--- src/rtl/date_display_pkg.sv ---
// Shared constants and the default date table for the date display controller.
// Digit 0 is the rightmost display digit; each date holds NUM_DIGITS BCD codes.
package date_display_pkg;

    localparam logic [3:0] BLANK_CODE = 4'hF;
    localparam logic [7:0] SEG_BLANK  = 8'hFF;

    localparam int DEF_NUM_DIGITS = 6;
    localparam int DEF_NUM_DATES  = 4;

    // Dates read left to right: 120524, 010125, __3112, 290228 (date 3 first).
    localparam logic [DEF_NUM_DATES*DEF_NUM_DIGITS*4-1:0] DEF_DATE_TABLE =
        96'h290228_FF3112_010125_120524;

    typedef enum logic {
        MANUAL = 1'b0,
        AUTO   = 1'b1
    } mode_e;

endpackage

--- src/rtl/date_display_key_debounce.sv ---
// Active-low push-button conditioner: 2-flop synchroniser, level debouncer and a
// registered one-cycle press pulse on the accepted released->pressed transition.
module key_debounce #(
    parameter int DEBOUNCE_CYCLES = 1_000_000
) (
    input  logic clk_i,
    input  logic rst_ni,
    input  logic key_i,
    output logic press_o
);

    localparam int CNT_W = (DEBOUNCE_CYCLES > 1) ? $clog2(DEBOUNCE_CYCLES) : 1;

    logic [1:0]       sync_q;
    logic             stable_q, stable_d;
    logic             press_q, press_d;
    logic [CNT_W-1:0] cnt_q, cnt_d;

    // Any sample matching the accepted level restarts the count.
    always_comb begin
        cnt_d    = '0;
        stable_d = stable_q;
        press_d  = 1'b0;
        if (sync_q[1] != stable_q) begin
            if (cnt_q == CNT_W'(DEBOUNCE_CYCLES - 1)) begin
                stable_d = sync_q[1];
                press_d  = stable_q;
            end else begin
                cnt_d = cnt_q + 1'b1;
            end
        end
    end

    always_ff @(posedge clk_i or negedge rst_ni) begin
        if (!rst_ni) begin
            sync_q   <= 2'b11;
            stable_q <= 1'b1;
            press_q  <= 1'b0;
            cnt_q    <= '0;
        end else begin
            sync_q   <= {sync_q[0], key_i};
            stable_q <= stable_d;
            press_q  <= press_d;
            cnt_q    <= cnt_d;
        end
    end

    assign press_o = press_q;

endmodule

--- src/rtl/sevenSeg.sv ---
// BCD to seven-segment decoder, active-low, bit 0 = segment a .. bit 6 = segment g.
// Codes outside 0-9 decode to all segments off.
module sevenSeg (
    input  logic [3:0] bcd_i,
    output logic [6:0] seg_o
);

    always_comb begin
        seg_o = 7'h7F;
        case (bcd_i)
            4'd0: seg_o = 7'h40;
            4'd1: seg_o = 7'h79;
            4'd2: seg_o = 7'h24;
            4'd3: seg_o = 7'h30;
            4'd4: seg_o = 7'h19;
            4'd5: seg_o = 7'h12;
            4'd6: seg_o = 7'h02;
            4'd7: seg_o = 7'h78;
            4'd8: seg_o = 7'h00;
            4'd9: seg_o = 7'h10;
            default: seg_o = 7'h7F;
        endcase
    end

endmodule

--- src/rtl/date_display_ctrl.sv ---
// Date display controller: switch-to-LED mirror with key0 invert toggle, and a
// date selector stepped by key1 or, in auto mode, by a dwell timer.
module date_display_ctrl
    import date_display_pkg::*;
#(
    parameter int NUM_DIGITS      = DEF_NUM_DIGITS,
    parameter int NUM_DATES       = DEF_NUM_DATES,
    parameter logic [NUM_DATES*NUM_DIGITS*4-1:0] DATE_TABLE = DEF_DATE_TABLE,
    parameter int DEBOUNCE_CYCLES = 1_000_000,
    parameter int DWELL_CYCLES    = 100_000_000,
    parameter int NUM_SW          = 10
) (
    input  logic                    clk,
    input  logic                    reset_n,
    input  logic [NUM_SW-1:0]       switch,
    input  logic [1:0]              key,
    output logic [NUM_SW-1:0]       leds,
    output logic [NUM_DIGITS*8-1:0] hex
);

    localparam int IDX_W   = (NUM_DATES > 1)    ? $clog2(NUM_DATES)    : 1;
    localparam int DWELL_W = (DWELL_CYCLES > 1) ? $clog2(DWELL_CYCLES) : 1;

    logic [1:0]         press;
    logic [1:0]         auto_sync_q;
    mode_e              state_q, state_d;
    logic               invert_q, invert_d;
    logic [NUM_SW-1:0]  leds_q, leds_d;
    logic [IDX_W-1:0]   date_idx_q, date_idx_d, date_idx_inc;
    logic [DWELL_W-1:0] dwell_q, dwell_d;

    key_debounce #(.DEBOUNCE_CYCLES(DEBOUNCE_CYCLES)) u_key [1:0] (
        .clk_i  (clk),
        .rst_ni (reset_n),
        .key_i  (key),
        .press_o(press)
    );

    // With a single date the wrap compare is always true, pinning the index at 0.
    assign date_idx_inc = (date_idx_q == IDX_W'(NUM_DATES - 1)) ? '0 : date_idx_q + 1'b1;

    always_comb begin
        state_d    = mode_e'(auto_sync_q[1]);
        dwell_d    = '0;
        date_idx_d = date_idx_q;
        invert_d   = invert_q ^ press[0];
        leds_d     = invert_q ? ~switch : switch;
        case (state_q)
            AUTO: begin
                // A press on the expiry cycle still advances only once.
                if (press[1] || dwell_q == DWELL_W'(DWELL_CYCLES - 1)) begin
                    date_idx_d = date_idx_inc;
                end else begin
                    dwell_d = dwell_q + 1'b1;
                end
            end
            default: begin
                if (press[1]) date_idx_d = date_idx_inc;
            end
        endcase
    end

    always_ff @(posedge clk or negedge reset_n) begin
        if (!reset_n) begin
            auto_sync_q <= 2'b00;
            state_q     <= MANUAL;
            invert_q    <= 1'b0;
            leds_q      <= '0;
            date_idx_q  <= '0;
            dwell_q     <= '0;
        end else begin
            auto_sync_q <= {auto_sync_q[0], switch[NUM_SW-1]};
            state_q     <= state_d;
            invert_q    <= invert_d;
            leds_q      <= leds_d;
            date_idx_q  <= date_idx_d;
            dwell_q     <= dwell_d;
        end
    end

    assign leds = leds_q;

    for (genvar k = 0; k < NUM_DIGITS; k++) begin : g_dig
        logic [3:0] code;
        logic [6:0] seg;
        assign code = DATE_TABLE[(int'(date_idx_q) * NUM_DIGITS + k) * 4 +: 4];
        sevenSeg u_seg (
            .bcd_i(code),
            .seg_o(seg)
        );
        assign hex[k*8 +: 8] = (code == BLANK_CODE) ? SEG_BLANK : {1'b1, seg};
    end

endmodule

--- config.mk ---
export PLATFORM = asap7
export DESIGN_NAME = date_display_ctrl
export DESIGN_NICKNAME = d
export VERILOG_FILES = /design/src/rtl/date_display_pkg.sv /design/src/rtl/date_display_key_debounce.sv /design/src/rtl/sevenSeg.sv /design/src/rtl/date_display_ctrl.sv
export SDC_FILE = /design/constraint.sdc
export NUM_CORES = 1
export LEC_CHECK = 0
export BUFFER_PORTS_ARGS = -buffer_cell BUFx2_ASAP7_75t_R
export CORE_MARGIN = 2
export CORE_UTILIZATION = 57
export CORNER = TC
export DETAILED_ROUTE_END_ITERATION = 8
export HOLD_SLACK_MARGIN = 10.0
export PLACE_DENSITY = 0.92
export SLEW_MARGIN = 15
export SYNTH_ARGS = -nofsm -noshare
export SYNTH_HDL_FRONTEND = slang
export SYNTH_SLANG_ARGS = --single-unit
--- constraint.sdc ---
# times in ps, capacitances in fF
create_clock -name clk -period 810 [get_ports clk]
set_input_delay 121.5 -clock clk [delete_from_list [all_inputs] [get_ports clk]]
set_output_delay 121.5 -clock clk [all_outputs]
set_load 1 [all_outputs]
After elaboration in Yosys (flattened, before gate mapping):

Memory sizes are Yosys's and may differ from the RTL's.
Index checks and enable logic that the tools add are counted.

* equality and inequality tests: 13
* muxes and demuxes: 21
* shifts and indexed selects: 6
* add/subtract/negate cells: 9
* bitwise gates (word level): 2
* reduce and logical (&&, ||, !) cells: 5
* multiply operators: 1

Operator list (number)
* $shiftx 96x32->4 const A: 5
* $shiftx 96x9->4 const A: 1
* $mux 20: 4
* $add 30x3->30 const B: 2
* $mux 27: 2
* $mux 7: 6
* $add 20x1->20 const B: 2
* $eq 20x20->1 const B: 2
* $add 30x2->30 const B: 1
* $add 30x4->30 const B: 1
* $add 27x1->27 const B: 1
* $eq 27x27->1 const B: 1
* $eq 4x4->1 const B: 6
* $mux 10: 1
* $not 10->10: 1
* $mux 2: 4
* $add 5x3->6 const B: 1
* $reduce_and 2->1: 3
* $mul 2x2->4 const B: 1
* $mux 1: 4
* $add 2x1->2 const B: 1
* $eq 2x2->1 const B: 1
* $ne 1x1->1: 2
* $ne 2x1->1 const B: 1
* other kinds (3): 3

* logic and storage cells: 77
* register bits after elaboration: 91
* memories: 6
* memory bits (read-only): 672
* input port bits: 14

Memories
* (name not given): depth 16, width 7, read ports 1, clocked after Yosys merged registers in 0, wr ports 0, line sevenSeg.sv:10 `case (bcd_i)`
* (name not given): depth 16, width 7, read ports 1, clocked after Yosys merged registers in 0, wr ports 0, line sevenSeg.sv:10
* (name not given): depth 16, width 7, read ports 1, clocked after Yosys merged registers in 0, wr ports 0, line sevenSeg.sv:10
* (name not given): depth 16, width 7, read ports 1, clocked after Yosys merged registers in 0, wr ports 0, line sevenSeg.sv:10
* (name not given): depth 16, width 7, read ports 1, clocked after Yosys merged registers in 0, wr ports 0, line sevenSeg.sv:10
* (name not given): depth 16, width 7, read ports 1, clocked after Yosys merged registers in 0, wr ports 0, line sevenSeg.sv:10

Logic depth before layout (Yosys ltp):

Gate-level depths: netlist of run 1.

* depth after elaboration: 5
* gate-level depth with buffers: 7

Hierarchy:

A second synthesis of run 1 with hierarchy kept.

* cells, all modules: 590
* area, all modules: 82.012 um^2

By module, submodules not included
* date_display_ctrl: cells each 208, area an instance 31.405 um^2, times used 1
* key_debounce (u_key[1]): cells each 124, area an instance 18.619 um^2, times used 1
* key_debounce (u_key[0]): cells each 110, area an instance 17.948 um^2, times used 1
* sevenSeg (g_dig[2].u_seg ...): cells each 25, area an instance 2.260 um^2, times used 4
* sevenSeg (g_dig[1].u_seg): cells each 25, area an instance 2.901 um^2, times used 1
* sevenSeg (g_dig[0].u_seg): cells each 23, area an instance 2.100 um^2, times used 1

Worst setup path after synthesis of run 1:

Ideal clock, no wire load.

* path type: register -> register
* start point: register u_key[0].cnt_q[0]
* end point: register u_key[0].cnt_q[17]
* stages on the path, launching flop included: 7
* library setup time: 18.6 ps
* setup slack: 474.2 ps
* arrival: 317.2 ps
* buffers on the path: 1
* clock period less this slack: 335.8 ps
* data required time: 791.4 ps
* cell sequence: DFFASRHQNx1 > OR5x1 > BUFx3 > OR4x1 > OR5x1 > XOR2x2 > AND2x4

* word-level cells in the longest chain between the ends: 3
* elaborated cells on any way between the ends: 4
* classes of those cells: add/sub (1); eq/ne (1); mux (2)

RTL lines
* from (decl): line date_display_key_debounce.sv:17 `logic [CNT_W-1:0] cnt_q, cnt_d;`
* from (signal assigned): line date_display_key_debounce.sv:44 `cnt_q <= cnt_d;`
* $add 20x1->20 or $eq 20x20->1 (tied branches): line date_display_key_debounce.sv:29, date_display_key_debounce.sv:25
* $mux 20 *: line date_display_key_debounce.sv:25 `if (cnt_q == CNT_W'(DEBOUNCE_CYCLES - 1)) begin`
* $mux 20 *: line date_display_key_debounce.sv:24 `if (sync_q[1] != stable_q) begin`
* net u_key[0].cnt_d[17]: line date_display_key_debounce.sv:17

Mark *: on every way through the listed nets, which the timed path passes. The rest lies on a longest branch.
A chain may end at the register's enable or synchronous reset.

Final worst setup path of run 1:

* start point: register date_idx_q[1]
* end point: output hex[19]

* word-level cells in the longest chain between the ends: 5
* elaborated cells on any way between the ends: 6
* classes of those cells: add/sub (1); mul (1); eq/ne (1); shift (1); mux (1); memory (1)

RTL lines
* from (decl): line date_display_ctrl.sv:29 `logic [IDX_W-1:0] date_idx_q, date_idx_d, date_idx_inc;`
* from (signal assigned): line date_display_ctrl.sv:76 `date_idx_q <= date_idx_d;`
* $mul 2x2->4 *: line date_display_ctrl.sv:86 `assign code = DATE_TABLE[(int'(date_idx_q) * NUM_DIGITS + k) * 4 +: 4];`
* $add 30x3->30 *: line date_display_ctrl.sv:86
* $shiftx 96x32->4 *: line date_display_ctrl.sv:86
* $mem_v2 16x7 or $eq 4x4->1 (tied branches)
* $mux 7 *: line date_display_ctrl.sv:91 `assign hex[k*8 +: 8] = (code == BLANK_CODE) ? SEG_BLANK : {1'b1, seg};`
* to (decl): line date_display_ctrl.sv:18 `output logic [NUM_DIGITS*8-1:0] hex`

Mark *: on every way between the ends. The rest lies on a longest branch, timed or not.

==> results of run 1 <==
cells in the mapped netlist, drive strengths merged (2+ instances only):
cell type   n  area [sq um]
DFFASRHQN  91          34.5
AND4        7         0.714
BUF        48          3.54
OA211       3         0.350
OR3        22          1.92
NOR2        8         0.700
OAI21      16          1.87
OA21        2         0.204
AND5        3         0.350
OR4        16          1.63
AOI21       3         0.350
OR5         9          1.05
AND3       49          4.30
XNOR2      15          2.41
NOR3        2         0.321
INV        36          1.57
OR2        12          1.05
XOR2       16          2.57
AND2       20          1.81
NAND2      36          3.15
registers in the layout, indices dropped and copies added (netlist names):
signal,flops
u_key.cnt_q,40
u_key.sync_q,4
state_q,1
dwell_q,27
u_key.stable_q,2
invert_q,1
date_idx_q,2
auto_sync_q,2
leds,10
u_key.press_o,2
final cells by class:
| cell class | instances | share of cell area |
|---|---|---|
| Tie cell | 104 | 0.0614 |
| Inverter | 36 | 0.0213 |
| Tap cell | 76 | 0.0299 |
| Multi-Input combinational cell | 240 | 0.336 |
| Timing Repair Buffer | 59 | 0.0585 |
| Sequential cell | 91 | 0.466 |
| Clock inverter | 5 | 0.0126 |
| Clock buffer | 11 | 0.0140 |
power breakdown:
part	leakage [nW]	switching, mW	internal [mW]
registers	13.6	0.00203	0.0808
logic	33.1	0.00979	0.00495
clock network	1.78	0.0478	0.0246
total	48.5	0.0596	0.110
cell families after synthesis:
family | Yosys count | synth area share
buf+inv | 84 | 0.0792
xor+xnor | 31 | 0.0770
other cells | 2 | 0.00135
simple gates | 185 | 0.266
flops | 91 | 0.534
compound gates | 24 | 0.0429
worst max-delay path, stage by stage (launching register included):
cell	delay [ps]
DFFASRHQNx1	91
INVx1	21
AND2x2	35
INVx1	20
NAND2x1	26
BUFx2	27
stage by stage:
step / instance area (sq um) / power [mW]
2_1_floorplan: 69.1 / 0.0962
3_3_place_gp: 72.1 / 0.100
3_5_place_dp: 72.1 / 0.101
4_1_cts: 74.0 / 0.171
5_1_grt: 74.0 / 0.177
6_report: 74.0 / 0.170
path summary, 6_finish.rpt:
| path | startpoint | to | slack, ps | cells past startpoint |
|---|---|---|---|---|
| worst max-delay path | date_idx_q[1] | hex[19] | 396 | 5 |
| worst min-delay path | auto_sync_q[1] | state_q | 39 | 1 |
| worst max register to register | dwell_q[0] | dwell_q[23] | 448 | 5 |
| worst min register to register | auto_sync_q[1] | state_q | 39 | 1 |
| max in group asynchronous | reset_n | u_key[0].stable_q | 579 | 2 |
| min in group asynchronous | reset_n | dwell_q[14] | 56 | 1 |
routing by layer:
| metal | share of wire | vias to the layer above | wire length, um |
|---|---|---|---|
| M7 | 0 | - | 0 |
| M6 | 0 | 0 | 0 |
| M3 | 0.51 | 257 | 546 |
| M5 | 0.045 | 0 | 49 |
| M2 | 0.36 | 2196 | 386 |
| M1 | - | 1495 | - |
| M4 | 0.089 | 52 | 96 |
==> impl_metrics.tcl, run 1 <==
set metrics [dict create \
    cts.clk_slew.worst_paths_ps 49 \
    grt.m4_usage 0.0168 \
    irDropWorstVdd_mv 1.41 \
    setup_viol 0 \
    end_kind "primary output" \
    die_area_sq_um 215 \
    io_pins 72 \
    max_freq_mhz 2410 \
    dp_cells 606 \
    powerDensity_mw_per_mm2 2300 \
    grt_usage 0.0619 \
    hold_buffers 0 \
    cts_resized 0 \
    finalHoldViolations 0 \
    yosysUniqueCellTypes 26 \
    holdWs_ps 38.8 \
    status "finished clean" \
    post-place-ws_ps 459 \
    synthFlopType "DFFASRHQNx1" \
    htreeDepth 3 \
    drt-initial-drc-count 165 \
    m2_usage 0.138 \
    min_period_ps 414 \
    synth_area_sq_um 64.6 \
    cts_made_buffers 9 \
    cts_root_buffer "BUFx2" \
    grt_busiest_layer "M2" \
    m3_usage 0.125 \
    coreArea_sq_um 109 \
    path_class "flip-flop to primary output" \
    grt_first_pass_wirelength_um 1780 \
    clk_latency_ps 72 \
    syn_area_per_cell_sq_um 0.155 \
    maxCapViolCount 0 \
    period_share 0.512 \
    drc_errors 0 \
    drv_slew 0 \
    netlist_instances 417 \
    cts_tree "built" \
    initial_core_util 0.595 \
    ys_seq_area_frac 0.534 \
    hold_path_class "flip-flop to flip-flop" \
    fin_util 0.682 \
    final_cell_mix "TIEHIx1, DFFASRHQNx1, BUFx2, AND3x1" \
    worstMarginPinSlew_ps 171 \
    wl_per_cell_um 1.73 \
    fin_ws_ps 396 \
    antenna-diode-count 0 \
    regArea_sq_um 34.5 \
    cp_data_arrival_time_ps 293 \
    synthArstFlopShare 1.00 \
    num_vias 4000 \
    critPathLaunchType "flip-flop" \
    multiInputGateArea_sq_um 24.9 \
    numPortBuffers 58 \
    routed_wl_um 1080 \
    die-height_um 14.6 \
    power_leakage_nw 48.5 \
    dr.pass1.iters 4 \
    final_cells 622 \
    yosysWarnings 1 \
    drtAntennaViolNets 0 \
    grt.overflow.total 0 \
    slew_headroom 0.466 \
    rsz0062_at_grt "no" \
    cp_max_fo 11 \
    vias_per_cell 6.43 \
    grt_pass1_vias 3778 \
    syn2layout_area_growth_pct 14.6 \
    required_ps 689 \
    grt_max_degree 49 \
    clock_path_buffers 2 \
    fillCellCount 468 \
    dpl.hpwl_um 825 \
    ys_ff_latch 91 \
    fp.dieW_um 14.6 \
    fin_skew_ps 8.79 \
    rows 38 \
    drive_above_1_share 0.264 \
    gp_congestion 0.529 \
    tns_ps 0 \
    postCtsSetupBuffers 0 \
    cts_sinks 91 \
    nNetsFinal 555 \
    layout_commonest_cell "TIEHIx1" \
]
No activity file was read; power rests on OpenSTA's default activity.
==> inputs of run 2 (changes only) <==
--- a/config.mk
+++ b/config.mk
@@ -5,13 +5,14 @@
 export SDC_FILE = /design/constraint.sdc
 export NUM_CORES = 1
 export LEC_CHECK = 0
+export ABC_AREA = 1
 export BUFFER_PORTS_ARGS = -buffer_cell BUFx2_ASAP7_75t_R
 export CORE_MARGIN = 2
-export CORE_UTILIZATION = 57
+export CORE_UTILIZATION = 54
 export CORNER = TC
 export DETAILED_ROUTE_END_ITERATION = 8
 export HOLD_SLACK_MARGIN = 10.0
-export PLACE_DENSITY = 0.92
+export PLACE_DENSITY = 0.9
 export SLEW_MARGIN = 15
 export SYNTH_ARGS = -nofsm -noshare
 export SYNTH_HDL_FRONTEND = slang
==> constraint.sdc (replaced) <==
# times in ps, capacitances in fF
create_clock -name clk -period 340 [get_ports clk]
set_input_delay 51 -clock clk [delete_from_list [all_inputs] [get_ports clk]]
set_output_delay 51 -clock clk [all_outputs]
set_load 1 [all_outputs]
==> run 2 against run 1 <==
Compared with the run above:
- final cell count is 36% higher
- worst setup slack worse by 380 ps
- non-clock buffer count is 22 higher
- synthesized cell count is 45% higher
- first-iteration DRC count is 27% higher
- highest routed layer unchanged
- critical path depth is 1 lower
- clock skew is 3.8 ps lower
- die area is 24% higher
- sequential cell count stayed put
- register-to-register slack worse by 400 ps
- utilization is 3.9 points lower
- global-route usage is 0.48 points higher
==> impl_metrics.tcl, run 2 <==
set metrics [dict create \
    cp_data_arrival_time_ps 269 \
    synthFlopType "DFFASRHQNx1" \
    regMostFlops "u_key.cnt_q" \
    netlist_instances 605 \
    critical-path-max-stage-delay_ps 86 \
    required_ps 289 \
    antenna-diode-count 0 \
    worstMarginPinSlew_ps 178 \
    crit-reg2reg-launch "dwell_q[21]" \
    largest_register_ffs 40 \
    layout_commonest_cell "TIEHIx1" \
    synth_top_area_cell "DFFASRHQNx1" \
    path_cells "NOR2x2 -> INVx1 -> NAND2x1 -> BUFx2" \
    io_pins 72 \
    drv_slew 0 \
    coreArea_sq_um 145 \
    grt.overflow.total 0 \
    critPathLaunchType "flip-flop" \
    cts.clk_slew.worst_paths_ps 31 \
    critPathSlowestCell "DFFASRHQNx1" \
    slew_headroom 0.445 \
    ys_seq_area_frac 0.423 \
    synth_area_sq_um 81.5 \
    power_leakage_nw 62.3 \
    numPortBuffers 58 \
    initial_core_util 0.562 \
    period_share 0.940 \
    yosysWarnings 1 \
    yosysUniqueCellTypes 29 \
    min_period_ps 320 \
    drive_above_1_share 0.223 \
    dr.pass1.iters 3 \
    synthArstFlopShare 1.00 \
    irDropWorstVdd_mv 1.88 \
    maxCapViolCount 0 \
    cp_num_buf_inv 2 \
    path_class "flip-flop to primary output" \
    clk_latency_ps 66 \
    num_vias 5257 \
    clock_path_buffers 2 \
    syn2layout_area_growth_pct 14.3 \
    dpl.hpwl_um 1130 \
    path_delay_family "flip-flops" \
    holdWs_ps 14.0 \
    tns_ps 0 \
    powerDensity_mw_per_mm2 4710 \
    drtAntennaViolNets 0 \
    synth.most_common_cell "NOR2x1" \
    nNetsFinal 766 \
    routed_wl_um 1430 \
    hp-start "key[0]" \
    wl_per_cell_um 1.69 \
    rsz0062_at_grt "no" \
    htreeDepth 3 \
    status "finished clean" \
    rows 44 \
    cts_root_buffer "BUFx4" \
    hold_path_class "input pin to flip-flop" \
    placedInstanceArea_sq_um 90.0 \
    synth_top_area_frac 0.423 \
    die-height_um 16.3 \
    grt_pass1_vias 4997 \
    drc_errors 0 \
    fin_skew_ps 4.97 \
    grt_max_degree 49 \
    startpoint "date_idx_q[1]" \
    drt-initial-drc-count 209 \
    design_area_sq_um 93.2 \
    setup_viol 0 \
    grt_first_pass_wirelength_um 2360 \
    cp_max_fo 11 \
    fp.dieW_um 16.3 \
    final_cell_mix "TIEHIx1, NOR2x1, DFFASRHQNx1, INVx1, NAND2x1" \
    cts_tree "built" \
    fillCellCount 651 \
    ys_ff_latch 91 \
    cts_made_buffers 9 \
    die_area_sq_um 265 \
    gp_congestion 0.573 \
    grt_usage 0.0667 \
    max_freq_mhz 3130 \
    synth_area_leaders "DFFASRHQNx1, NOR2x1, NAND2x1, INVx1, BUFx2" \
    end_kind "primary output" \
    finalHoldViolations 0 \
    vias_per_cell 6.22 \
    synthTopCellsByCount "NOR2x1, DFFASRHQNx1, INVx1, NAND2x1, BUFx2" \
    syn_area_per_cell_sq_um 0.135 \
    cts_sinks 91 \
    fin_util 0.643 \
]
## run 2: final timing paths
| path | endpoint | slack (ps) | cells past startpoint |
|---|---|---|---|
| max in group asynchronous | dwell_q[7] | 225 | 3 |
| worst max register to register | dwell_q[19] | 48 | 7 |
| worst max-delay path | hex[35] | 20 | 4 |
| worst min register to register | auto_sync_q[1] | 45 | 1 |
| min in group asynchronous | u_key[0].cnt_q[3] | 22 | 2 |
| worst min-delay path | u_key[0].sync_q[0] | 14 | 3 |
## run 2: worst min-delay path, cell delays in order
cell,delay (ps)
BUFx2,15
BUFx2,17
BUFx2,17
## run 2: area by class of cell
type,instances,area (sq um),share of cell area
clock inverter,5,0.714,0.00766
tap,88,2.57,0.0275
tie,104,4.55,0.0488
multi-input combinational,380,39.7,0.426
sequential,91,34.5,0.370
timing repair buffer,81,6.08,0.0652
inverter,85,3.79,0.0407
clock buffer,11,1.33,0.0142
## run 2: cell families (layout without fill, tap and decap cells)
family | count (synthesis) | count (layout) | synth area share
AOI/OAI and AO/OA | 67 | 67 | 0.0896
xor gates and xnor gates | 21 | 21 | 0.0413
and+or+nand+nor | 292 | 292 | 0.355
DFF | 91 | 91 | 0.423
buffers and inverters | 132 | 182 | 0.0896
other | 2 | 104 | 0.00107
## run 2: repair_timing
action,in CTS,in global routing
endpoints found under the hold margin,38,0
hold buffers,16,0
setup buffers,0,0
setup endpoints to repair,0,6
resized for setup,0,1
## run 2: per-layer routing
layer,vias up,GRT usage,routed length [um]
M7,-,0,0
M2,2876,0.149,516
M5,0,0.0191,41
M4,38,0.0162,140
M1,2041,-,-
M6,0,0,0
M3,302,0.139,731
## run 2: stage by stage
stage	std cells	power (mW)	setup WS, ps
4_1_cts	845	0.441	1.62
3_5_place_dp	813	0.243	52.9
5_1_grt	845	0.454	6.07
3_3_place_gp	813	0.242	57.6
2_1_floorplan	707	0.231	46.3
6_report	845	0.439	20.3
## run 2: power by group
group / switching (mW) / leakage (nW) / internal [mW]
clock network: 0.117 / 2.32 / 0.0814
registers: 0.00400 / 13.6 / 0.193
logic: 0.0286 / 46.4 / 0.0144
==> inputs of run 3 (changes only) <==
--- a/config.mk
+++ b/config.mk
@@ -8,7 +8,7 @@
 export ABC_AREA = 1
 export BUFFER_PORTS_ARGS = -buffer_cell BUFx2_ASAP7_75t_R
 export CORE_MARGIN = 2
-export CORE_UTILIZATION = 54
+export CORE_UTILIZATION = 55
 export CORNER = TC
 export DETAILED_ROUTE_END_ITERATION = 8
 export HOLD_SLACK_MARGIN = 10.0
@@ -16,4 +16,6 @@
 export SLEW_MARGIN = 15
 export SYNTH_ARGS = -nofsm -noshare
 export SYNTH_HDL_FRONTEND = slang
+export SYNTH_HIERARCHICAL = 1
+export SYNTH_MINIMUM_KEEP_SIZE = 0
 export SYNTH_SLANG_ARGS = --single-unit
==> run 3 against run 2 <==
Compared with the run above:
- synthesized cell count grew 28%
- fmax shrank 14%
- the run now ends with setup timing unresolved
- clock skew rose by 0.68 ps
- critical endpoint is now hex[37]
- largest cell class unchanged
- power is 0.65% higher
- register-to-register slack got worse by 7 ps
- utilization rose by 3.0 points
- area after synthesis rose by 24%
- sequential cell count unchanged
- critical path depth increased by 4
- clock power decreased by 8%
- sequential power barely moved
- global-route usage increased by 0.34 points
==> impl_metrics.tcl, run 3 <==
set metrics [dict create \
    status "finished with violations" \
    violations "setup timing" \
    end_kind "primary output" \
    synth.most_common_cell "NOR2x1" \
    power.clock.fraction 0.414 \
    period_share 1.10 \
    initial_core_util 0.567 \
    drive_above_1_share 0.296 \
    cts_tree "built" \
    finalHoldViolations 0 \
    hold_path_class "input pin to asynchronous set/reset pin" \
    synth_top_area_frac 0.342 \
    powerDensity_mw_per_mm2 3690 \
    cp_max_fo 6 \
    rsz0062_at_grt "yes" \
    ys_ff_latch 91 \
    drtAntennaViolNets 0 \
    reg2reg_to "dwell_q[11]" \
    yosysUniqueCellTypes 38 \
    die-height_um 17.5 \
    crit_path_end "hex[37]" \
    vias_per_cell 6.09 \
    cts_made_buffers 9 \
    p_sw_frac 0.351 \
    grt_usage 0.0702 \
    path_class "flip-flop to primary output" \
    placedInstanceArea_sq_um 112 \
    yosysWarnings 40 \
    die_area_sq_um 308 \
    syn2layout_area_growth_pct 18.8 \
    fin_util 0.673 \
    dr.pass1.iters 4 \
    seqPwrFrac 0.447 \
    post-place-ws_ps 5.46 \
    power_leakage_nw 98.1 \
    antenna-diode-count 0 \
    grt_max_degree 41 \
    numPortBuffers 63 \
    grt_first_pass_wirelength_um 2920 \
    maxCapViolCount 0 \
    p_comb_frac 0.139 \
    gp_congestion 0.535 \
    syn_area_per_cell_sq_um 0.130 \
    drt-initial-drc-count 116 \
    clk_latency_ps 66 \
    final_cell_mix "NOR2x1, INVx1, TIEHIx1, NAND2x1, DFFASRHQNx1" \
    synthArstFlopShare 1.00 \
    r2r_setup_slack_ps 42 \
    dpl.hpwl_um 1280 \
    fp.dieW_um 17.5 \
    required_ps 289 \
    regMostFlops "u_key/cnt_q" \
    holdWs_ps 12.5 \
    layout_commonest_cell "NOR2x1" \
    reg2reg_depth 8 \
    cts.clk_slew.worst_paths_ps 28 \
    rows 49 \
    synthFlopType "DFFASRHQNx1" \
    irDropWorstVdd_mv 2.49 \
    min_period_ps 374 \
    cts_sinks 91 \
    nNetsFinal 1008 \
    netlist_instances 773 \
    wl_per_cell_um 1.57 \
    fillCellCount 811 \
    grt_pass1_vias 6279 \
    crit-reg2reg-launch "dwell_q[0]" \
    fin_total_pwr_mw 0.442 \
    num_vias 6677 \
    synth_area_sq_um 101 \
    startpoint "date_idx_q[0]" \
    htreeDepth 3 \
    io_pins 72 \
    largest_register_ffs 40 \
    synth_area_leaders "DFFASRHQNx1, NOR2x1, NAND2x1, OAI21x1, INVx1" \
    synth_top_area_cell "DFFASRHQNx1" \
    grt.overflow.total 0 \
    cp_data_arrival_time_ps 323 \
    clock_path_buffers 2 \
    coreArea_sq_um 178 \
    synthTopCellsByCount "NOR2x1, INVx1, NAND2x1, DFFASRHQNx1, OAI21x1" \
    p_sw_mw 0.155 \
    power.internal_mw 0.287 \
    worstMarginPinSlew_ps 133 \
    cts_root_buffer "BUFx4" \
    fin_ws_ps -33.7 \
    ys_seq_area_frac 0.342 \
    slew_headroom 0.584 \
    final_cells 1097 \
    max_freq_mhz 2680 \
    dp_cells 1034 \
    routed_wl_um 1720 \
    design_area_sq_um 120 \
    fin_skew_ps 5.65 \
    setup_viol 40 \
    drv_slew 0 \
    drc_errors 0 \
    tns_ps -844 \
    critPathLaunchType "flip-flop" \
]
-- run 3: cells by family (layout without fill, tap and decap cells) --
family	Yosys count	in the layout	synth area share
other cells	4	114	0.00174
buf+inv	154	270	0.0875
flops	91	91	0.342
xor+xnor	33	33	0.0532
compound gates	131	131	0.143
simple gates	360	360	0.372
-- run 3: routing by layer --
layer  vias up  track usage  routed length (um)
M1        2697            -                   -
M2        3647        0.153                 613
M3         288        0.156                 942
M4          45       0.0131                 131
M5           0       0.0144                  33
M6           0            0                   0
M7           -            0                   0
-- run 3: worst min-delay path by stage --
stage | slack (ps) | to | cells after the start
after floorplan | 24 | u_key[0]/stable_q | 0
after global placement | 47 | auto_sync_q[1] | 1
after detailed placement | 47 | u_key[1]/sync_q[1] | 1
after CTS | 14 | u_key[0]/sync_q[0] | 3
after global routing | 11 | u_key[0]/sync_q[0] | 3
final | 12 | u_key[1]/cnt_q[17] | 2
-- run 3: final cells by class --
cell class              count  area [sq um]  share of cell area
clock buffers              11          1.20             0.00998
multi-input cells         524          58.1               0.485
well taps                  98          2.86              0.0239
inverters                 130          6.55              0.0547
clock inverters             5         0.437             0.00365
repair buffers            124          11.2              0.0934
tie cells                 114          4.99              0.0416
flip-flops and latches     91          34.5               0.288
-- run 3: power groups by stage --
stage	combinational (mW)	clock [mW]	sequential [mW]
floorplan	0.0396	0	0.203
global placement	0.0553	0	0.204
detailed placement	0.0557	0	0.204
CTS	0.0609	0.183	0.197
global route	0.0658	0.194	0.198
finish	0.0615	0.183	0.197
-- run 3: critical path, stage by stage (launching register included) --
cell         delay, ps
DFFASRHQNx1         81
INVx4               16
NOR2x2              23
BUFx6f              26
INVx6                8
AO21x2              38
OAI21x1             18
AO21x1              25
BUFx3               19
-- run 3: repair_timing --
item	in CTS	in global routing
hold buffers	16	0
endpoints found under the hold margin	45	0
endpoints found under the setup margin	40	40
gates resized for setup	86	1
setup buffers	28	3
pin swaps	32	16
gates cloned	1	0
